The PDK used here is ASAP7 with modified .lib files: the timing, capacitance and power values were changed, while the .lef, .gds and wire RC files are unchanged. All results below are for the modified .lib, and differ from what the original PDK gives.

[src/rtl/dtrig_dac_sched.sv]
// dtrig_dac_sched
//   Schedules L0 digital-trigger threshold writes from the host command path and the
//   rate-feedback loop onto the single serial DAC link. Keeps an 8-bit shadow threshold
//   per channel, serialises 16-bit DAC frames MSB first, closes every write burst with
//   one DAC update frame and runs an automatic init sequence after reset or on reinit.
//
//   Optional build macro DTRIG_DAC_DEDUP_EN: a request whose value already matches the
//   shadow of a valid channel is acknowledged without sending a frame.
//
// Ports
//   clk, rst_n             system clock, asynchronous active-low reset
//   host_req/ch/val/ack    host write request (held until ack), one-cycle ack pulse
//   fb_req/ch/val/ack      feedback write request (held until ack), one-cycle ack pulse
//   reinit                 pulse: rerun the full init sequence
//   sc_en, sc_clk, sc_din  DAC chip select (active low), serial clock, serial data
//   busy                   frame in flight or pending, or init not yet complete
//   init_done              high once the init sequence has completed
//   bad_ch                 one-cycle pulse when an accepted request targets ch >= NCH
//   thr_shadow             packed shadow thresholds, ch0 in [7:0]
module dtrig_dac_sched #(
    parameter int unsigned NCH      = 7,
    parameter int unsigned SCLK_DIV = 1,
    parameter int unsigned CS_GAP   = 2,
    parameter logic [7:0]  DEF_THR  = 8'd100
) (
    input  logic             clk,
    input  logic             rst_n,
    input  logic             host_req,
    input  logic [2:0]       host_ch,
    input  logic [7:0]       host_val,
    output logic             host_ack,
    input  logic             fb_req,
    input  logic [2:0]       fb_ch,
    input  logic [7:0]       fb_val,
    output logic             fb_ack,
    input  logic             reinit,
    output logic             sc_en,
    output logic             sc_clk,
    output logic             sc_din,
    output logic             busy,
    output logic             init_done,
    output logic             bad_ch,
    output logic [8*NCH-1:0] thr_shadow
);

    localparam int unsigned IdxW = $clog2(NCH + 2);
    localparam int unsigned DivW = $clog2(SCLK_DIV + 1);
    localparam int unsigned GapW = $clog2(CS_GAP + 1);

    localparam logic [15:0] FrmPowerDown = 16'hD080;
    localparam logic [15:0] FrmUpdate    = 16'hA07F;

    typedef enum logic [2:0] {StInitQ, StIdle, StLoad, StShift, StGap} state_e;

    state_e          state_q, state_d;
    logic [15:0]     sh_q, sh_d;
    logic [3:0]      bit_q, bit_d;
    logic [DivW-1:0] div_q, div_d;
    logic            phase_q, phase_d;
    logic [GapW-1:0] gap_q, gap_d;
    logic [IdxW-1:0] idx_q, idx_d;
    logic            init_done_q, init_done_d;
    logic            reinit_pend_q, reinit_pend_d;
    logic            pend_upd_q, pend_upd_d;
    logic            rr_q, rr_d;
    logic [7:0]      shadow_q [NCH];
    logic [7:0]      shadow_d [NCH];
    logic            sc_en_q, sc_clk_q, sc_din_q, busy_q;

    logic            grant_fb, any_req, g_bad, g_same;
    logic [2:0]      g_ch;
    logic [7:0]      g_val;
    logic            decide, load_init, in_frame_d;
    logic [7:0]      init_val;
    logic [15:0]     init_frame;

    // Round-robin: rr_q=1 means fb wins a tie (host was granted last).
    assign any_req  = host_req | fb_req;
    assign grant_fb = fb_req & (~host_req | rr_q);
    assign g_ch     = grant_fb ? fb_ch : host_ch;
    assign g_val    = grant_fb ? fb_val : host_val;
    assign g_bad    = (32'(g_ch) >= NCH);

`ifdef DTRIG_DAC_DEDUP_EN
    logic [7:0] g_cur;
    always_comb begin
        g_cur = DEF_THR;
        for (int unsigned i = 0; i < NCH; i++) begin
            if (32'(g_ch) == i) g_cur = shadow_q[i];
        end
    end
    assign g_same = (g_val == g_cur);
`else
    assign g_same = 1'b0;
`endif

    // Init sequence: data frames ch0..NCH-1 from shadow, then power-down, then update.
    always_comb begin
        init_val = DEF_THR;
        for (int unsigned i = 0; i < NCH; i++) begin
            if (32'(idx_q) == i) init_val = shadow_q[i];
        end
        if (32'(idx_q) < NCH) begin
            init_frame = {4'(idx_q), init_val, 4'h0};
        end else if (32'(idx_q) == NCH) begin
            init_frame = FrmPowerDown;
        end else begin
            init_frame = FrmUpdate;
        end
    end

    always_comb begin
        state_d       = state_q;
        sh_d          = sh_q;
        bit_d         = bit_q;
        div_d         = div_q;
        phase_d       = phase_q;
        gap_d         = gap_q;
        idx_d         = idx_q;
        init_done_d   = init_done_q;
        reinit_pend_d = reinit_pend_q | reinit;
        pend_upd_d    = pend_upd_q;
        rr_d          = rr_q;
        shadow_d      = shadow_q;
        host_ack      = 1'b0;
        fb_ack        = 1'b0;
        bad_ch        = 1'b0;
        decide        = 1'b0;
        load_init     = 1'b0;

        unique case (state_q)
            StInitQ: begin
                reinit_pend_d = 1'b0;
                load_init     = 1'b1;
            end
            StIdle: decide = 1'b1;
            StLoad: begin
                state_d = StShift;
                bit_d   = 4'd0;
                div_d   = '0;
                phase_d = 1'b0;
            end
            StShift: begin
                if (div_q == DivW'(SCLK_DIV - 1)) begin
                    div_d = '0;
                    if (!phase_q) begin
                        phase_d = 1'b1;
                    end else if (bit_q == 4'd15) begin
                        // End of the 16th high phase: release chip select.
                        state_d = StGap;
                        gap_d   = '0;
                        if (!init_done_q && (32'(idx_q) == NCH + 2)) init_done_d = 1'b1;
                    end else begin
                        // Data advances on the falling sc_clk edge.
                        bit_d   = bit_q + 4'd1;
                        phase_d = 1'b0;
                        sh_d    = {sh_q[14:0], 1'b0};
                    end
                end else begin
                    div_d = div_q + DivW'(1);
                end
            end
            StGap: begin
                if (gap_q == GapW'(CS_GAP - 1)) begin
                    decide = 1'b1;
                end else begin
                    gap_d = gap_q + GapW'(1);
                end
            end
            default: state_d = StIdle;
        endcase

        if (decide) begin
            state_d = StIdle;
            if (reinit_pend_q || reinit) begin
                reinit_pend_d = 1'b0;
                init_done_d   = 1'b0;
                idx_d         = '0;
                state_d       = StInitQ;
            end else if (!init_done_q) begin
                load_init = 1'b1;
            end else if (any_req) begin
                host_ack = ~grant_fb;
                fb_ack   = grant_fb;
                rr_d     = ~grant_fb;
                if (g_bad) begin
                    bad_ch = 1'b1;
                end else if (!g_same) begin
                    for (int unsigned i = 0; i < NCH; i++) begin
                        if (32'(g_ch) == i) shadow_d[i] = g_val;
                    end
                    sh_d       = {1'b0, g_ch, g_val, 4'h0};
                    pend_upd_d = 1'b1;
                    state_d    = StLoad;
                end
            end else if (pend_upd_q) begin
                sh_d       = FrmUpdate;
                pend_upd_d = 1'b0;
                state_d    = StLoad;
            end
        end

        if (load_init) begin
            sh_d    = init_frame;
            idx_d   = idx_q + IdxW'(1);
            state_d = StLoad;
            // The init update frame also covers any burst still awaiting its update.
            if (32'(idx_q) == NCH + 1) pend_upd_d = 1'b0;
        end
    end

    assign in_frame_d = (state_d == StLoad) || (state_d == StShift);

    always_ff @(posedge clk or negedge rst_n) begin
        if (!rst_n) begin
            state_q       <= StInitQ;
            sh_q          <= '0;
            bit_q         <= '0;
            div_q         <= '0;
            phase_q       <= 1'b0;
            gap_q         <= '0;
            idx_q         <= '0;
            init_done_q   <= 1'b0;
            reinit_pend_q <= 1'b0;
            pend_upd_q    <= 1'b0;
            rr_q          <= 1'b0;
            for (int unsigned i = 0; i < NCH; i++) shadow_q[i] <= DEF_THR;
            sc_en_q       <= 1'b1;
            sc_clk_q      <= 1'b0;
            sc_din_q      <= 1'b0;
            busy_q        <= 1'b0;
        end else begin
            state_q       <= state_d;
            sh_q          <= sh_d;
            bit_q         <= bit_d;
            div_q         <= div_d;
            phase_q       <= phase_d;
            gap_q         <= gap_d;
            idx_q         <= idx_d;
            init_done_q   <= init_done_d;
            reinit_pend_q <= reinit_pend_d;
            pend_upd_q    <= pend_upd_d;
            rr_q          <= rr_d;
            shadow_q      <= shadow_d;
            // Pin drivers come straight from flops so sc_clk/sc_en cannot glitch.
            sc_en_q       <= ~in_frame_d;
            sc_clk_q      <= (state_d == StShift) & phase_d;
            sc_din_q      <= in_frame_d & sh_d[15];
            busy_q        <= (state_d != StIdle) | pend_upd_d | ~init_done_d;
        end
    end

    always_comb begin
        thr_shadow = '0;
        for (int unsigned i = 0; i < NCH; i++) thr_shadow[8*i +: 8] = shadow_q[i];
    end

    assign sc_en     = sc_en_q;
    assign sc_clk    = sc_clk_q;
    assign sc_din    = sc_din_q;
    assign busy      = busy_q;
    assign init_done = init_done_q;

endmodule

[config.mk]
export PLATFORM = asap7
export DESIGN_NAME = dtrig_dac_sched
export DESIGN_NICKNAME = d
export VERILOG_FILES = /design/src/rtl/dtrig_dac_sched.sv
export SDC_FILE = /design/constraint.sdc
export NUM_CORES = 1
export LEC_CHECK = 0
export ABC_AREA = 1
export BC_NLDM_LIB_FILES = /design/modified/asap7sc7p5t_AO_RVT_FF_nldm_211120.lib /design/modified/asap7sc7p5t_INVBUF_RVT_FF_nldm_220122.lib /design/modified/asap7sc7p5t_OA_RVT_FF_nldm_211120.lib /design/modified/asap7sc7p5t_SIMPLE_RVT_FF_nldm_211120.lib /design/modified/asap7sc7p5t_SEQ_RVT_FF_nldm_220123.lib
export CAP_MARGIN = 20
export CORE_ASPECT_RATIO = 1.25
export CORE_MARGIN = 1.5
export CORE_UTILIZATION = 60
export CORNER = BC
export DETAILED_ROUTE_END_ITERATION = 16
export DONT_BUFFER_PORTS = 1
export HOLD_SLACK_MARGIN = 3.0
export MAX_ROUTING_LAYER = M5
export PLACE_DENSITY = 0.86
export SYNTH_ARGS = -nofsm -noshare
export SYNTH_HDL_FRONTEND = slang
export SYNTH_SLANG_ARGS = --single-unit
[constraint.sdc]
# times in ps, capacitances in fF
create_clock -name clk -period 310 [get_ports clk]
set_input_delay 0 -clock clk [delete_from_list [all_inputs] [get_ports clk]]
set_output_delay 0 -clock clk [all_outputs]
set_load 5 [all_outputs]
[asap7_excerpts/config.mk]
# From asap7/config.mk (excerpt)
# A value set with ?= is a default, which the design's own settings replace.
export DONT_USE_CELLS          = *x1p*_ASAP7* *xp*_ASAP7*
export DONT_USE_CELLS          += SDF* ICG*
export IO_PLACER_H             ?= M4
export IO_PLACER_V             ?= M5
export PLACE_DENSITY ?= 0.60
export MIN_ROUTING_LAYER       ?= M2
export MIN_CLK_ROUTING_LAYER   ?= M4
export MAX_ROUTING_LAYER       ?= M7
[asap7_excerpts/tech.lef]
# From asap7/lef/asap7_tech_1x_201209.lef (excerpt)
LAYER M2
  TYPE ROUTING ;
  DIRECTION HORIZONTAL ;
  WIDTH 0.018 ;
  PITCH 0.045 0.036 ;
END M2
LAYER M3
  TYPE ROUTING ;
  DIRECTION VERTICAL ;
  PITCH 0.036 ;
  WIDTH 0.018 ;
END M3
LAYER M4
  TYPE ROUTING ;
  DIRECTION HORIZONTAL ;
  PITCH 0.048 ;
  WIDTH 0.024 ;
END M4
LAYER M5
  TYPE ROUTING ;
  DIRECTION VERTICAL ;
  PITCH 0.048 ;
  WIDTH 0.024 ;
END M5
LAYER M6
  TYPE ROUTING ;
  DIRECTION HORIZONTAL ;
  PITCH 0.064 ;
  WIDTH 0.032 ;
END M6
LAYER M7
  TYPE ROUTING ;
  DIRECTION VERTICAL ;
  PITCH 0.064 ;
  WIDTH 0.032 ;
  TYPE ROUTING ;
  DIRECTION VERTICAL ;
END M7
# From asap7/lef/asap7sc7p5t_28_R_1x_220121a.lef (excerpt)
SITE asap7sc7p5t
  CLASS CORE ;
  SIZE 0.054 BY 0.270 ;
END asap7sc7p5t
[asap7_excerpts/setRC.tcl]
# From asap7/setRC.tcl (excerpt)
# kohm/um and fF/um, for estimates until the routed wires are extracted.
set_layer_rc -layer M2 -resistance 4.62311E-02 -capacitance 1.84542E-01
set_layer_rc -layer M3 -resistance 3.63251E-02 -capacitance 1.53955E-01
set_layer_rc -layer M4 -resistance 2.03083E-02 -capacitance 1.89434E-01
set_layer_rc -layer M5 -resistance 1.93005E-02 -capacitance 1.71593E-01
set_layer_rc -layer M6 -resistance 1.18619E-02 -capacitance 1.76146E-01
set_layer_rc -layer M7 -resistance 1.25311E-02 -capacitance 1.47030E-01
set_wire_rc -signal -resistance 3.23151E-02 -capacitance 1.73323E-01
set_wire_rc -clock -resistance 5.13971E-02 -capacitance 1.44549E-01
[asap7_excerpts/modified/cells.lib]
/* modified .lib (not the original values) */
/* Excerpt of the modified library that the flow read. It holds, for a selection of cell families,
   the type with the most total area after synthesis of the first run. Some cells of the worst setup
   path after synthesis of the first run are included. Delay tables are given for some arcs of that
   path, cut to the rows and columns near its slews and loads. Further tables are examples, with
   their first few index points only. All files have the units and conditions of the first.
   Everything else is left out. */
/* /design/modified/asap7sc7p5t_AO_RVT_FF_nldm_211120.lib (modified) */
library (asap7sc7p5t_AO_RVT_FF_nldm_211120) {
  delay_model : table_lookup;
  capacitive_load_unit (1,ff);
  leakage_power_unit : "1pW";
  time_unit : "1ps";
  voltage_unit : "1V";
  nom_voltage : 0.77;
  lu_table_template (delay_template_7x7_x1) {
    variable_1 : input_net_transition;
    variable_2 : total_output_net_capacitance;
  }
  power_lut_template (power_template_7x7_x1) {
    variable_1 : input_transition_time;
    variable_2 : total_output_net_capacitance;
  }
  cell (AOI21x1_ASAP7_75t_R) {
    area : 0.11664;
    leakage_power () {
      value : 168.049;
    }
    pin (Y) {
      direction : output;
      function : "(!A1 * !B) + (!A2 * !B)";
      timing () {
        related_pin : "A2";
        timing_sense : negative_unate;
        timing_type : combinational;
        cell_fall (delay_template_7x7_x1) {
          index_1 ("10, 20");
          index_2 ("5.76, 11.52, 23.04");
          values ( \
            "17.0561, 28.421, 51.1251", \
            "19.0745, 30.4523, 53.1767" \
          );
        }
      }
      internal_power () {
        related_pin : "B";
        when : "(!A1 * !A2)";
        rise_power (power_template_7x7_x1) {
          index_1 ("5, 10, 20");
          index_2 ("0.36, 0.72, 1.44");
          values ( \
            "0.370272, 0.375723, 0.381389", \
            "0.364041, 0.367065, 0.3724", \
            "0.36888, 0.369962, 0.371903" \
          );
        }
      }
    }
    pin (A1) {
      direction : input;
      capacitance : 1.00423;
    }
    pin (A2) {
      direction : input;
      capacitance : 0.882714;
    }
    pin (B) {
      direction : input;
      capacitance : 1.00571;
    }
  }
}
/* /design/modified/asap7sc7p5t_INVBUF_RVT_FF_nldm_220122.lib (modified) */
library (asap7sc7p5t_INVBUF_RVT_FF_nldm_211120) {
  lu_table_template (delay_template_7x7_x1) {
    variable_1 : input_net_transition;
    variable_2 : total_output_net_capacitance;
  }
  cell (BUFx12f_ASAP7_75t_R) {
    area : 0.26244;
    pin (Y) {
      direction : output;
      function : "A";
      timing () {
        related_pin : "A";
        timing_sense : positive_unate;
        timing_type : combinational;
        cell_rise (delay_template_7x7_x1) {
          index_1 ("10, 20, 40");
          index_2 ("5.76, 11.52");
          values ( \
            "13.1572, 14.9939", \
            "15.6205, 17.4785", \
            "18.9964, 20.8852" \
          );
        }
      }
    }
    pin (A) {
      direction : input;
      capacitance : 1.92529;
    }
  }
  cell (BUFx6f_ASAP7_75t_R) {
    area : 0.1458;
    leakage_power () {
      value : 579.265;
    }
    pin (Y) {
      direction : output;
      function : "A";
    }
    pin (A) {
      direction : input;
      capacitance : 0.986538;
    }
  }
  cell (INVx1_ASAP7_75t_R) {
    area : 0.04374;
    leakage_power () {
      value : 70.451;
    }
    pin (Y) {
      direction : output;
      function : "!A";
      timing () {
        related_pin : "A";
        timing_sense : negative_unate;
        timing_type : combinational;
        cell_rise (delay_template_7x7_x1) {
          index_1 ("20, 40");
          index_2 ("1.44, 2.88");
          values ( \
            "12.2479, 17.0388", \
            "16.3094, 22.7271" \
          );
        }
      }
    }
    pin (A) {
      direction : input;
      capacitance : 0.60167;
    }
  }
}
/* /design/modified/asap7sc7p5t_OA_RVT_FF_nldm_211120.lib (modified) */
library (asap7sc7p5t_OA_RVT_FF_nldm_211120) {
  lu_table_template (delay_template_7x7_x1) {
    variable_1 : input_net_transition;
    variable_2 : total_output_net_capacitance;
  }
  cell (OAI21x1_ASAP7_75t_R) {
    area : 0.11664;
    leakage_power () {
      value : 106.227;
    }
    pin (Y) {
      direction : output;
      function : "(!A1 * !A2) + (!B)";
      timing () {
        related_pin : "A1";
        timing_sense : negative_unate;
        timing_type : combinational;
        cell_rise (delay_template_7x7_x1) {
          index_1 ("5, 10, 20");
          index_2 ("0.72, 1.44, 2.88");
          values ( \
            "8.31027, 10.3986, 14.4392", \
            "9.95118, 12.0068, 16.0597", \
            "12.6897, 15.2322, 19.5737" \
          );
        }
      }
    }
    pin (A1) {
      direction : input;
      capacitance : 1.15247;
    }
    pin (A2) {
      direction : input;
      capacitance : 1.0034;
    }
    pin (B) {
      direction : input;
      capacitance : 1.28237;
    }
  }
}
/* /design/modified/asap7sc7p5t_SIMPLE_RVT_FF_nldm_211120.lib (modified) */
library (asap7sc7p5t_SIMPLE_RVT_FF_nldm_250407) {
  lu_table_template (delay_template_7x7) {
    variable_1 : input_net_transition;
    variable_2 : total_output_net_capacitance;
  }
  power_lut_template (power_template_7x7) {
    variable_1 : input_transition_time;
    variable_2 : total_output_net_capacitance;
  }
  cell (AND3x1_ASAP7_75t_R) {
    area : 0.08748;
    cell_leakage_power : 130.254;
    leakage_power () {
      value : 130.254;
    }
    pin (Y) {
      direction : output;
      function : "(A * B * C)";
      timing () {
        related_pin : "A";
        timing_sense : positive_unate;
        timing_type : combinational;
        cell_rise (delay_template_7x7) {
          index_1 ("10, 20, 40");
          index_2 ("0.72, 1.44");
          values ( \
            "15.062, 17.3167", \
            "17.2665, 19.533", \
            "20.236, 22.5252" \
          );
        }
      }
    }
    pin (A) {
      direction : input;
      capacitance : 0.483458;
    }
    pin (B) {
      direction : input;
      capacitance : 0.453211;
    }
    pin (C) {
      direction : input;
      capacitance : 0.477609;
    }
  }
  cell (NAND2x1_ASAP7_75t_R) {
    area : 0.08748;
    cell_leakage_power : 89.818;
    leakage_power () {
      value : 89.818;
    }
    pin (Y) {
      direction : output;
      function : "(!A) + (!B)";
    }
    pin (A) {
      direction : input;
      capacitance : 1.10056;
    }
    pin (B) {
      direction : input;
      capacitance : 1.10216;
    }
  }
  cell (NAND2x2_ASAP7_75t_R) {
    area : 0.1458;
    pin (Y) {
      direction : output;
      function : "(!A) + (!B)";
      timing () {
        related_pin : "B";
        timing_sense : negative_unate;
        timing_type : combinational;
        cell_fall (delay_template_7x7) {
          index_1 ("20, 40, 80");
          index_2 ("2.88, 5.76");
          values ( \
            "13.0391, 18.0395", \
            "16.0353, 22.6783", \
            "19.2055, 28.1202" \
          );
        }
      }
    }
    pin (A) {
      direction : input;
      capacitance : 2.14107;
    }
    pin (B) {
      direction : input;
      capacitance : 2.2662;
    }
  }
  cell (NOR2x1_ASAP7_75t_R) {
    area : 0.08748;
    cell_leakage_power : 88.9934;
    leakage_power () {
      value : 88.9934;
    }
    pin (Y) {
      direction : output;
      function : "(!A * !B)";
      internal_power () {
        related_pin : "B";
        rise_power (power_template_7x7) {
          index_1 ("5, 10");
          index_2 ("0.72, 1.44");
          values ( \
            "0.681849, 0.697607", \
            "0.66433, 0.677397" \
          );
        }
      }
    }
    pin (A) {
      direction : input;
      capacitance : 0.958707;
    }
    pin (B) {
      direction : input;
      capacitance : 0.971687;
    }
  }
  cell (NOR2x2_ASAP7_75t_R) {
    area : 0.1458;
    pin (Y) {
      direction : output;
      function : "(!A * !B)";
      timing () {
        related_pin : "B";
        timing_sense : negative_unate;
        timing_type : combinational;
        cell_fall (delay_template_7x7) {
          index_1 ("10, 20, 40");
          index_2 ("1.44, 2.88");
          values ( \
            "8.5764, 10.9322", \
            "10.6326, 13.7481", \
            "13.3838, 17.4336" \
          );
        }
      }
    }
    pin (A) {
      direction : input;
      capacitance : 1.85531;
    }
    pin (B) {
      direction : input;
      capacitance : 1.95939;
    }
  }
  cell (OR4x1_ASAP7_75t_R) {
    area : 0.10206;
    cell_leakage_power : 110.63;
    leakage_power () {
      value : 110.63;
    }
    pin (Y) {
      direction : output;
      function : "(A) + (B) + (C) + (D)";
      timing () {
        related_pin : "A";
        timing_sense : positive_unate;
        timing_type : combinational;
        cell_rise (delay_template_7x7) {
          index_1 ("5, 10, 20");
          index_2 ("0.72, 1.44, 2.88");
          values ( \
            "10.7739, 12.9985, 17.1704", \
            "12.3133, 14.5406, 18.7247", \
            "14.4354, 16.707, 20.9267" \
          );
        }
      }
    }
    pin (A) {
      direction : input;
      capacitance : 0.584668;
    }
    pin (B) {
      direction : input;
      capacitance : 0.546144;
    }
    pin (C) {
      direction : input;
      capacitance : 0.544977;
    }
    pin (D) {
      direction : input;
      capacitance : 0.561094;
    }
  }
  cell (TIEHIx1_ASAP7_75t_R) {
    area : 0.04374;
    cell_leakage_power : 1.05511;
    leakage_power () {
      value : 1.05511;
    }
    pin (H) {
      direction : output;
      function : "1";
    }
  }
}
/* /design/modified/asap7sc7p5t_SEQ_RVT_FF_nldm_220123.lib (modified) */
library (asap7sc7p5t_SEQ_RVT_FF_nldm_220123) {
  lu_table_template (delay_template_7x7) {
    variable_1 : input_net_transition;
    variable_2 : total_output_net_capacitance;
  }
  power_lut_template (passive_power_template_7x1) {
    variable_1 : input_transition_time;
  }
  cell (DFFASRHQNx1_ASAP7_75t_R) {
    area : 0.37908;
    leakage_power () {
      value : 295.54;
    }
    pin (QN) {
      direction : output;
      function : "IQN";
      timing () {
        related_pin : "CLK";
        timing_sense : non_unate;
        timing_type : rising_edge;
        cell_fall (delay_template_7x7) {
          index_1 ("5, 10");
          index_2 ("1.44, 2.88");
          values ( \
            "40.4407, 46.7566", \
            "41.9779, 48.2945" \
          );
        }
      }
    }
    pin (CLK) {
      direction : input;
      capacitance : 0.467931;
      internal_power () {
        when : "(!D * !RESETN * !SETN * !QN)";
        rise_power (passive_power_template_7x1) {
          index_1 ("5, 10");
          values ( \
            "0.34788, 0.342846" \
          );
        }
      }
    }
    pin (D) {
      direction : input;
      capacitance : 0.579789;
    }
    pin (RESETN) {
      direction : input;
      capacitance : 0.746705;
    }
    pin (SETN) {
      direction : input;
      capacitance : 1.08295;
    }
    ff (IQN,IQNN) {
      clear : "!SETN";
      clocked_on : "CLK";
      next_state : "!D";
      preset : "!RESETN";
    }
  }
}
# results with the modified .lib
Cells and area after synthesis of the first run, for the excerpt's cell types
instances and area
  cell                           number  area of all instances (um^2)
  DFFASRHQNx1                    94      35.634
  AOI21x1                        73      8.515
  NOR2x1                         86      7.523
  INVx1                          115     5.030
  AND3x1                         44      3.849
  OAI21x1                        20      2.333
  BUFx6f                         9       1.312
  NOR2x2                         8       1.166
  BUFx12f                        3       0.787
  NAND2x1                        9       0.787
  OR4x1                          5       0.510
  NAND2x2                        3       0.437
  TIEHIx1                        1       0.044
  types not in the excerpt (20)  137     14.390
  total                          607     82.319

Cell delays on the worst setup path before layout of the first run
No wires, ideal clock.

launch
  path kind = register -> register
  clock arrival at the launching flip-flop = 0.0 ps

arc by arc
  cell         pins     edge in and out  slew at the input (ps)  fanout  load (fF)  cell delay (ps)  output arrival (ps)
  DFFASRHQNx1  CLK->QN  rise->fall       0.0                     4       1.98       41.3             41.3
  INVx1        A->Y     fall->rise       22.0                    2       1.46       12.7             54.0
  AND3x2       A->Y     rise->rise       15.4                    4       2.97       22.3             76.3
  AOI21x1      A2->Y    rise->fall       13.4                    6       6.84       19.9             96.2
  NOR2x2       B->Y     fall->rise       34.9                    9       6.90       25.8             122.0
  NAND2x2      B->Y     rise->fall       35.1                    3       4.00       17.7             139.7
  NOR2x2       B->Y     fall->rise       23.4                    4       2.43       13.9             153.6
  AND3x1       A->Y     rise->rise       17.8                    1       0.99       17.6             171.2
  BUFx6f       A->Y     rise->rise       9.6                     7       7.76       15.2             186.4
  BUFx12f      A->Y     rise->rise       11.0                    10      10.97      15.1             201.5
  NOR2x2       B->Y     rise->fall       10.0                    1       1.00       7.9              209.3
  AOI21x1      B->Y     fall->rise       17.5                    1       0.58       10.3             219.6

end of the path
  data arrival time = 219.6 ps
  required time = 294.9 ps
  slack = 75.3 ps

# results with the modified .lib
==> results of run 1 <==
final timing paths:
kind / startpoint / end / slack, ps / cells after the start
setup / recovery: state_q[0] / thr_shadow[6] / 25 / 10
hold / removal: host_req / pend_upd_q / 4 / 7
setup reg to reg: state_q[0] / thr_shadow[6] / 25 / 10
hold reg to reg: bit_q[1] / bit_q[1] / 42 / 1
max in group asynchronous: rst_n / thr_shadow[38] / 217 / 6
min in group asynchronous: rst_n / sc_din / 16 / 6
per-layer routing:
layer	vias to the layer above	global-route usage, %	share of wire (%)
M1	2169	-	-
M2	3252	19.9	26
M3	572	24.0	53
M4	124	3.86	13
M5	0	5.06	8.2
M6	0	-	0
M7	-	-	0
critical path: cells and delay by family, from the launching register on:
kind,cells,cell delay [ps]
AO/OA/AOI/OAI,2,36
buffers and inverters,3,40
flip-flops,1,65
AND/OR/NAND/NOR,5,134
cells in the mapped netlist (8+ instances only):
cell / number
BUFx6f: 9
AO21x1: 39
OAI21x1: 20
BUFx2: 14
AOI22x1: 17
NAND2x1: 9
NOR2x2: 8
AOI21x1: 73
INVx1: 115
AND2x2: 23
NOR2x1: 86
AND3x1: 44
DFFASRHQNx1: 94
OA21x2: 12
cells by family (layout without fill, tap and decap cells):
logic type | count (synthesis) | in the layout | share of synthesized area [%]
AOI/OAI and AO/OA | 178 | 178 | 25.3
buffers and inverters | 151 | 218 | 10.8
other | 1 | 94 | 0.0531
DFF | 94 | 94 | 43.3
and+or+nand+nor | 183 | 183 | 20.6
final cells by class:
class / count / area (µm²)
clock inverters: 6 / 0.554
multi-input cells: 361 / 37.7
clock buffers: 10 / 1.06
well taps: 96 / 2.80
fillers: 594 / 41.6
repair buffers: 81 / 6.21
flip-flops and latches: 94 / 35.6
tie cells: 94 / 4.11
inverters: 121 / 5.39
stage by stage:
stage / std cells / instance area [µm²] / utilization [%]
global route: 863 / 93.5 / 69.2
detailed placement: 773 / 86.3 / 63.9
floorplan: 700 / 86.4 / -
global placement: 773 / 86.3 / 63.9
CTS: 861 / 93.3 / 69.1
finish: 863 / 93.5 / 69.2
sequential cells by signal, indices dropped and copies added, names as in the netlist:
name / count
thr_shadow: 56
sh_q: 16
bit_q: 4
idx_q: 4
state_q: 3
gap_q: 2
busy: 1
init_done: 1
pend_upd_q: 1
phase_q: 1
reinit_pend_q: 1
rr_q: 1
sc_clk: 1
sc_din: 1
sc_en: 1
power breakdown:
group | internal, µW | switching [µW] | total, µW
registers | 291 | 0.000135 | 291
logic | 18.7 | 47.4 | 66.2
clock network | 67.5 | 156 | 223
total | 377 | 203 | 580
==> impl_metrics.py, run 1 <==
metrics = {
    "worst_setup_path": {
        "cp.arrival_ps": 329,
        "critPathSlowestCell": "DFFASRHQNx1",
        "critPathLaunchType": "flop",
        "setup.worst_path.class": "flop to flop",
        "path_cells": "INVx2 -> AND3x1 -> AOI21x1 -> NOR2x2 -> NAND2x2 -> INVx2 -> AND3x1 -> NOR2x1 -> AO21x1 -> BUFx2",
        "critPathCaptureType": "flop",
        "worstPathMaxFanout": 16,
        "required_ps": 354,
        "cpPeakStageDelay_ps": 65,
    },
    "sta": {
        "fin_crit_sh_pct": 91.8,
        "worst_slew_pin_slew_ps": 142,
        "skew_ps": 3.85,
        "slew_violations": 0,
        "rsz0062_at_grt": "false",
        "finalSetupViolCount": 0,
        "hold_ws_ps": 3.59,
        "finalCriticalPeriod_ps": 285,
        "tns_ps": 0,
        "hold_violations": 0,
        "worst_slack_ps": 25.3,
        "slew_headroom_pct": 55.5,
        "fmax_mhz": 3510,
    },
    "floorplanning": {
        "die_x_um": 13.5,
        "die_y_um": 16.1,
        "row_count": 48,
        "initial_utilization_pct": 60.9,
        "coreArea_um2": 135,
        "ios": 91,
        "die_area_um2": 217,
    },
    "pwr": {
        "power_density_nw_per_um2": 6210,
        "total_power_uw": 580,
        "ir_worst_vdd_mv": 2.54,
        "leakagePower_uw": 0.0913,
    },
    "route": {
        "ant_nets": 0,
        "wl_per_cell_um": 2.24,
        "dr_wl_m3_mm": 1.02,
        "dr.pass1.iters": 4,
        "avgViaCountPerCell": 7.09,
        "drc_errors": 0,
        "via_count": 6117,
        "wl_m2_um": 494,
        "routed-wl-m4_um": 259,
        "initialDrtViolationCount": 159,
        "routed_wl_mm": 1.93,
    },
    "logic_synthesis": {
        "synth_cells": 607,
        "synth-seq-area-share_pct": 43.3,
        "yosys_warnings": 1,
        "ys_types": 33,
        "netlist_area_um2": 82.3,
        "synth_top_area_share_pct": 43.3,
        "async_flop_share_pct": 100,
        "synth_seq_cells": 94,
        "synth_ff_type": "DFFASRHQNx1",
        "synth_top_area_cell": "DFFASRHQNx1",
        "synth.area.top_cells": "DFFASRHQNx1, AOI21x1, NOR2x1",
        "syn_avg_cell_area_um2": 0.136,
    },
    "cts": {
        "holdBufCountCts": 72,
        "clkSinkCount": 94,
        "cts_made_buffers": 9,
        "cts_tree": "built",
        "clk_pin_slew_worst_paths_ps": 22,
        "clk_latency_ps": 47,
        "cts_setup_buffers": 0,
        "clockBufferDepth": 2,
        "cts.root.buffer_cell": "BUFx4",
        "htreeDepth": 3,
    },
    "finish": {
        "diodes": 0,
        "drive_gt1_share_pct": 19.7,
        "mostFrequentLayoutCells": "INVx1, DFFASRHQNx1, TIEHIx1",
        "area_growth_pct": 13.6,
        "layout.nets": 789,
        "final_common_cell": "INVx1",
    },
    "placed_design": {
        "dpl_worst_slack_ps": 38.0,
        "gp_congestion": 0.619,
        "hpwl_mm": 1.40,
        "numPortBuffers": 0,
    },
    "global_route": {
        "grtUsageTotal_pct": 14.2,
        "grt_pass1_wl_mm": 3.00,
        "grt_overflow": 0,
        "grt_max_degree": 95,
        "grt_pass1_vias": 5657,
    },
    "run_status": {
        "outcome": "complete, no violations",
    },
    "run": {
        "drv_cap": 0,
    },
    "min_path": {
        "hold_class": "input port to flop",
    },
}
Power figures use the tool's default switching activity.
==> run 2: changes to the inputs <==
--- a/config.mk
+++ b/config.mk
@@ -10,13 +10,13 @@
 export CAP_MARGIN = 20
 export CORE_ASPECT_RATIO = 1.25
 export CORE_MARGIN = 1.5
-export CORE_UTILIZATION = 60
+export CORE_UTILIZATION = 34
 export CORNER = BC
 export DETAILED_ROUTE_END_ITERATION = 16
 export DONT_BUFFER_PORTS = 1
 export HOLD_SLACK_MARGIN = 3.0
 export MAX_ROUTING_LAYER = M5
-export PLACE_DENSITY = 0.86
+export PLACE_DENSITY = 0.58
 export SYNTH_ARGS = -nofsm -noshare
 export SYNTH_HDL_FRONTEND = slang
 export SYNTH_SLANG_ARGS = --single-unit
# results with the modified .lib
==> run 2 against run 1 <==
Compared with the run above:
- cell area increased by 1.5%
- via count decreased by 2.2%
- sequential power about the same
- clock skew increased by 0.56 ps
- critical path depth unchanged
- core utilization decreased by 29 points
- register-to-register slack got worse by 2 ps
- sequential cell count unchanged
- clock power increased by 10%
- worst setup slack got worse by 1.8 ps
- total power increased by 3.6%
- largest power group unchanged
- highest routed layer unchanged
==> impl_metrics.py, run 2 (same netlist as run 1, synthesis figures left out) <==
metrics = {
    "min_path": {
        "min_to": "pend_upd_q",
        "hp-start": "host_req",
        "hold_class": "input port to flop",
        "hold-path-cell-count": 7,
    },
    "worst_setup_path": {
        "rr_worst_depth": 10,
        "critPathCaptureType": "flop",
        "worstPathMaxFanout": 15,
        "r2r-end": "thr_shadow[45]",
        "r2r_slack_ps": 24,
        "cp.arrival_ps": 323,
        "required_ps": 347,
        "critPathLaunchType": "flop",
        "setup.worst_path.class": "flop to flop",
        "timing.rr.start": "rr_q",
    },
    "cts": {
        "clk_latency_ps": 48,
        "cts_made_buffers": 9,
        "clkSinkCount": 94,
        "holdBufCountCts": 70,
        "cts_tree": "built",
        "clk_pin_slew_worst_paths_ps": 22,
        "cts.root.buffer_cell": "BUFx4",
        "htreeDepth": 3,
        "clockBufferDepth": 2,
        "cts_setup_buffers": 0,
    },
    "floorplanning": {
        "die_area_um2": 345,
        "coreArea_um2": 236,
        "die_y_um": 20.4,
        "ios": 91,
        "initial_utilization_pct": 34.9,
        "row_count": 63,
        "die_x_um": 16.9,
    },
    "pwr": {
        "total_power_uw": 601,
        "power_density_nw_per_um2": 6340,
        "leakagePower_uw": 0.0923,
        "ir_worst_vdd_mv": 2.36,
    },
    "sta": {
        "tns_ps": 0,
        "worst_slack_ps": 23.6,
        "fmax_mhz": 3490,
        "rsz0062_at_grt": "false",
        "worst_slew_pin_slew_ps": 158,
        "slew_headroom_pct": 50.6,
        "finalCriticalPeriod_ps": 286,
        "hold_violations": 0,
        "skew_ps": 4.41,
        "fin_crit_sh_pct": 92.4,
        "slew_violations": 0,
        "finalSetupViolCount": 0,
    },
    "finish": {
        "area_growth_pct": 15.2,
        "finish.utilization_pct": 40.2,
        "multi_input_area_um2": 37.7,
        "largest_reg_flops": 56,
        "final_common_cell": "INVx1",
        "diodes": 0,
        "mostFrequentLayoutCells": "INVx1, DFFASRHQNx1, TIEHIx1",
        "instances_no_fill": 892,
        "regArea_um2": 35.6,
        "drive_gt1_share_pct": 19.6,
        "layout.nets": 789,
        "n_fill_cell": 1179,
    },
    "global_route": {
        "grt_max_degree": 95,
        "grt_pass1_wl_mm": 3.12,
        "grtUsageTotal_pct": 9.54,
        "grt_pass1_vias": 5349,
        "grt_overflow": 0,
    },
    "run": {
        "drv_cap": 0,
    },
    "route": {
        "avgViaCountPerCell": 6.70,
        "drc_errors": 0,
        "via_count": 5980,
        "routed_wl_mm": 2.08,
        "initialDrtViolationCount": 80,
        "dr.pass1.iters": 2,
        "ant_nets": 0,
        "wl_per_cell_um": 2.34,
    },
    "placed_design": {
        "hpwl_mm": 1.55,
        "gp_congestion": 0.617,
        "place_inst": 805,
        "dpl_worst_slack_ps": 37.7,
        "numPortBuffers": 0,
    },
    "run_status": {
        "outcome": "complete, no violations",
    },
}
==> run 2: worst max-delay path by stage <==
stage	slack, ps	to	cells past startpoint	from
final	24	thr_shadow[45]	10	rr_q
after global routing	11	thr_shadow[45]	9	state_q[0]
after floorplan	75	thr_shadow[46]	11	state_q[2]
after detailed placement	38	thr_shadow[36]	9	state_q[2]
after CTS	26	thr_shadow[45]	9	state_q[0]
after global placement	43	thr_shadow[1]	9	state_q[2]
==> run 2: metrics by stage <==
step,cell area (µm²),hold WS [ps]
2_1_floorplan,86.4,-25.8
3_3_place_gp,87.4,-5.30
3_5_place_dp,87.4,-4.37
4_1_cts,94.7,3.40
5_1_grt,94.9,3.57
6_report,94.9,5.28
==> run 2: area by class of cell <==
type                    instances  share of cell area (%)
tie cells                      94                    4.33
multi-input cells             361                    39.8
clock buffers                  12                    1.61
inverters                     121                    5.69
clock inverters                 3                   0.523
well taps                     126                    3.87
repair buffers                 81                    6.64
flip-flops and latches         94                    37.6
==> run 2: routing by layer <==
layer  track usage, %  vias to the layer above  routed length, µm  share of wire, %
M7                  -                        -                  0                 0
M6                  -                        0                  0                 0
M5               1.95                        0                 92               4.4
M4               2.99                       70                196               9.4
M3               16.3                      370               1120                54
M2               14.2                     3372                677                33
M1                  -                     2168                  -                 -
==> run 2: power by group <==
part / internal, µW / switching (µW)
sequential: 291 / 0.000142
combinational: 18.2 / 46.3
clock: 91.9 / 154
==> run 2: worst max-delay path, stage by stage (launching register included) <==
cell and delay, ps:
DFFASRHQNx1 60, NAND2x2 34, AOI21x1 10, BUFx2 15
NOR2x1 18, AND3x1 26, NOR2x2 16, AND3x1 43
BUFx3 29, AOI21x1 8, BUFx2 14
==> run 3: changes to the inputs <==
--- a/config.mk
+++ b/config.mk
@@ -5,11 +5,10 @@
 export SDC_FILE = /design/constraint.sdc
 export NUM_CORES = 1
 export LEC_CHECK = 0
-export ABC_AREA = 1
 export BC_NLDM_LIB_FILES = /design/modified/asap7sc7p5t_AO_RVT_FF_nldm_211120.lib /design/modified/asap7sc7p5t_INVBUF_RVT_FF_nldm_220122.lib /design/modified/asap7sc7p5t_OA_RVT_FF_nldm_211120.lib /design/modified/asap7sc7p5t_SIMPLE_RVT_FF_nldm_211120.lib /design/modified/asap7sc7p5t_SEQ_RVT_FF_nldm_220123.lib
 export CAP_MARGIN = 20
 export CORE_ASPECT_RATIO = 1.25
-export CORE_MARGIN = 1.5
+export CORE_MARGIN = 1
 export CORE_UTILIZATION = 34
 export CORNER = BC
 export DETAILED_ROUTE_END_ITERATION = 16
# results with the modified .lib
==> run 3 against run 2 <==
Compared with the run above:
- via count increased by 8.3%
- sequential share of layout area increased by 0.21 points
- non-clock buffer count decreased by 8
- global-route usage increased by 1.7 points
- cell area decreased by 0.57%
- highest routed layer unchanged
- sequential cell count unchanged
- critical endpoint is now thr_shadow[16]
- combinational power increased to 11 times the previous value
==> impl_metrics.py, run 3 <==
metrics = {
    "run_status": {
        "outcome": "complete, no violations",
    },
    "logic_synthesis": {
        "yosys_warnings": 1,
        "synth_xor_area_share_pct": 0.191,
        "synthAdderAreaFrac_pct": 0,
        "synth_cells": 620,
        "synth_ff_type": "DFFASRHQNx1",
        "synth_comb_area_leader": "compound AO/OA/AOI/OAI gates",
        "yosys.area_share.simple_pct": 22.9,
        "synth_compound_area_share_pct": 23.7,
        "ys_types": 40,
        "syn_avg_cell_area_um2": 0.135,
        "synth-seq-area-share_pct": 42.5,
        "synth_seq_cells": 94,
        "async_flop_share_pct": 100,
        "synth_top_area_cell": "DFFASRHQNx1",
        "synthMostInstantiatedCell": "DFFASRHQNx1",
        "netlist_area_um2": 83.8,
        "ys_top_cells_by_count": "DFFASRHQNx1, INVx1, OA21x2, NAND2x1, AO21x1",
        "synth.area.top_cells": "DFFASRHQNx1, OA21x2, NAND2x1",
        "synth_top_area_share_pct": 42.5,
    },
    "floorplanning": {
        "ios": 91,
        "row_count": 64,
        "initial_utilization_pct": 34.7,
        "die_area_um2": 314,
        "coreArea_um2": 242,
        "die_y_um": 19.6,
        "die_x_um": 16.0,
    },
    "worst_setup_path": {
        "worstPathMaxFanout": 16,
        "critPathCaptureType": "flop",
        "path_cells": "INVx6 -> OR4x1 -> AO21x1 -> OR4x1 -> BUFx3 -> NAND2x1 -> OA21x2",
        "cp_top_family": "simple AND/OR/NAND/NOR gates",
        "cp.arrival_ps": 306,
        "critPathLaunchType": "flop",
        "critPathSlowestCell": "DFFASRHQNx1",
        "path_common_cell": "OR4x1",
        "required_ps": 345,
        "cpPeakStageDelay_ps": 71,
        "setup.worst_path.class": "flop to flop",
        "critPathBufInv": 2,
    },
    "placed_design": {
        "gp_congestion": 0.656,
        "hpwl_mm": 1.56,
        "place_inst": 809,
        "numPortBuffers": 0,
    },
    "pwr": {
        "total_power_uw": 1540,
        "combPwrFrac_pct": 46.1,
        "p_clk_share_pct": 16.1,
        "leakagePower_uw": 0.0882,
        "switchingPower_uw": 607,
        "seqPwrFrac_pct": 37.8,
        "power.share.switching_pct": 39.4,
        "p_int_uw": 935,
        "power_density_nw_per_um2": 16400,
        "ir_worst_vdd_mv": 4.54,
    },
    "cts": {
        "htreeDepth": 3,
        "clk_latency_ps": 47,
        "holdBufCountCts": 58,
        "cts_made_buffers": 9,
        "clkSinkCount": 94,
        "clk_pin_slew_worst_paths_ps": 21,
        "cts_setup_buffers": 0,
        "cts_tree": "built",
        "cts.root.buffer_cell": "BUFx4",
        "clockBufferDepth": 2,
    },
    "route": {
        "via_count": 6476,
        "avgViaCountPerCell": 7.30,
        "drc_errors": 0,
        "initialDrtViolationCount": 206,
        "wl_m2_um": 751,
        "dr.pass1.iters": 5,
        "dr_wl_m3_mm": 1.19,
        "routed-wl-m4_um": 171,
        "wl_per_cell_um": 2.55,
        "routed_wl_mm": 2.26,
        "ant_nets": 0,
    },
    "global_route": {
        "grtUsageTotal_pct": 11.2,
        "grt_pass1_wl_mm": 3.37,
        "grt_max_degree": 90,
        "grt_overflow": 0,
        "grt_pass1_vias": 5832,
    },
    "sta": {
        "skew_ps": 3.73,
        "fin_crit_sh_pct": 87.7,
        "finalSetupViolCount": 0,
        "fmax_mhz": 3680,
        "rsz0062_at_grt": "false",
        "slew_headroom_pct": 29.0,
        "slew_violations": 0,
        "worst_slew_pin_slew_ps": 227,
        "hold_violations": 0,
        "tns_ps": 0,
        "finalCriticalPeriod_ps": 272,
        "hold_ws_ps": 6.32,
    },
    "finish": {
        "n_fill_cell": 1247,
        "regArea_um2": 35.6,
        "area_growth_pct": 12.5,
        "layout.nets": 781,
        "drive_gt1_share_pct": 31.1,
        "multi_input_area_um2": 39.2,
        "diodes": 0,
        "instances_no_fill": 887,
        "largest_reg_flops": 56,
        "mostFrequentLayoutCells": "DFFASRHQNx1, TIEHIx1, INVx1",
    },
    "min_path": {
        "hold_class": "input port to flop",
    },
    "run": {
        "drv_cap": 0,
    },
}
-- run 3: changes by cell type after synthesis, sizes merged, moves of 16 or more --
cell   change
OR3       +22
OA21      +62
AOI22     -16
INV       -31
NAND2     +49
OR2       +29
NOR2      -86
AOI21     -63
-- run 3: cell families after synthesis --
group | Yosys count
simple gates | 208
other cells | 1
xor+xnor | 1
buf+inv | 133
flops | 94
compound gates | 183
-- run 3: layout make-up --
class,count,share of cell area (%)
Inverter,90,4.30
Multi-Input combinational cell,392,41.6
Clock buffer,11,1.47
Timing Repair Buffer,73,6.03
Sequential cell,94,37.8
Tie cell,94,4.36
Clock inverter,5,0.510
Tap cell,128,3.96
-- run 3: path summary, 6_finish.rpt --
| check | start | endpoint | slack (ps) | cells after the start |
|---|---|---|---|---|
| worst max-delay path | state_q[0] | thr_shadow[16] | 38 | 7 |
| worst min-delay path | host_val[2] | sh_q[6] | 6 | 4 |
| worst max register to register | state_q[0] | thr_shadow[16] | 38 | 7 |
| worst min register to register | bit_q[3] | bit_q[3] | 41 | 1 |
| max in group asynchronous | rst_n | thr_shadow[46] | 179 | 6 |
| min in group asynchronous | rst_n | thr_shadow[13] | 12 | 6 |
-- run 3: tightest hold or removal path, stage by stage --
cell	delay, ps
BUFx2	10
AO21x1	21
OA21x2	21
AO22x1	14
-- run 3: through the flow --
stage | util, % | setup slack [ps] | area (µm²)
after detailed placement | 36.3 | 48.2 | 87.7
after floorplan | - | 79.9 | 87.9
after CTS | 38.9 | 44.6 | 94.0
after global placement | 36.3 | 51.4 | 87.7
after global routing | 39.0 | 33.5 | 94.3
final | 39.0 | 38.2 | 94.3
-- run 3: routing by layer --
metal / up-vias / share of wire [%] / GRT usage [%]
M1: 2270 / - / -
M2: 3654 / 33 / 17.1
M3: 441 / 52 / 18.8
M4: 111 / 7.6 / 2.12
M5: 0 / 6.6 / 3.82
M6: 0 / 0 / -
M7: - / 0 / -
-- run 3: power groups by stage --
stage	clock (µW)	combinational (µW)	sequential, µW
6_report	248	711	583
5_1_grt	263	741	588
3_5_place_dp	0	663	595
3_3_place_gp	0	661	593
4_1_cts	250	706	583
2_1_floorplan	0	633	571
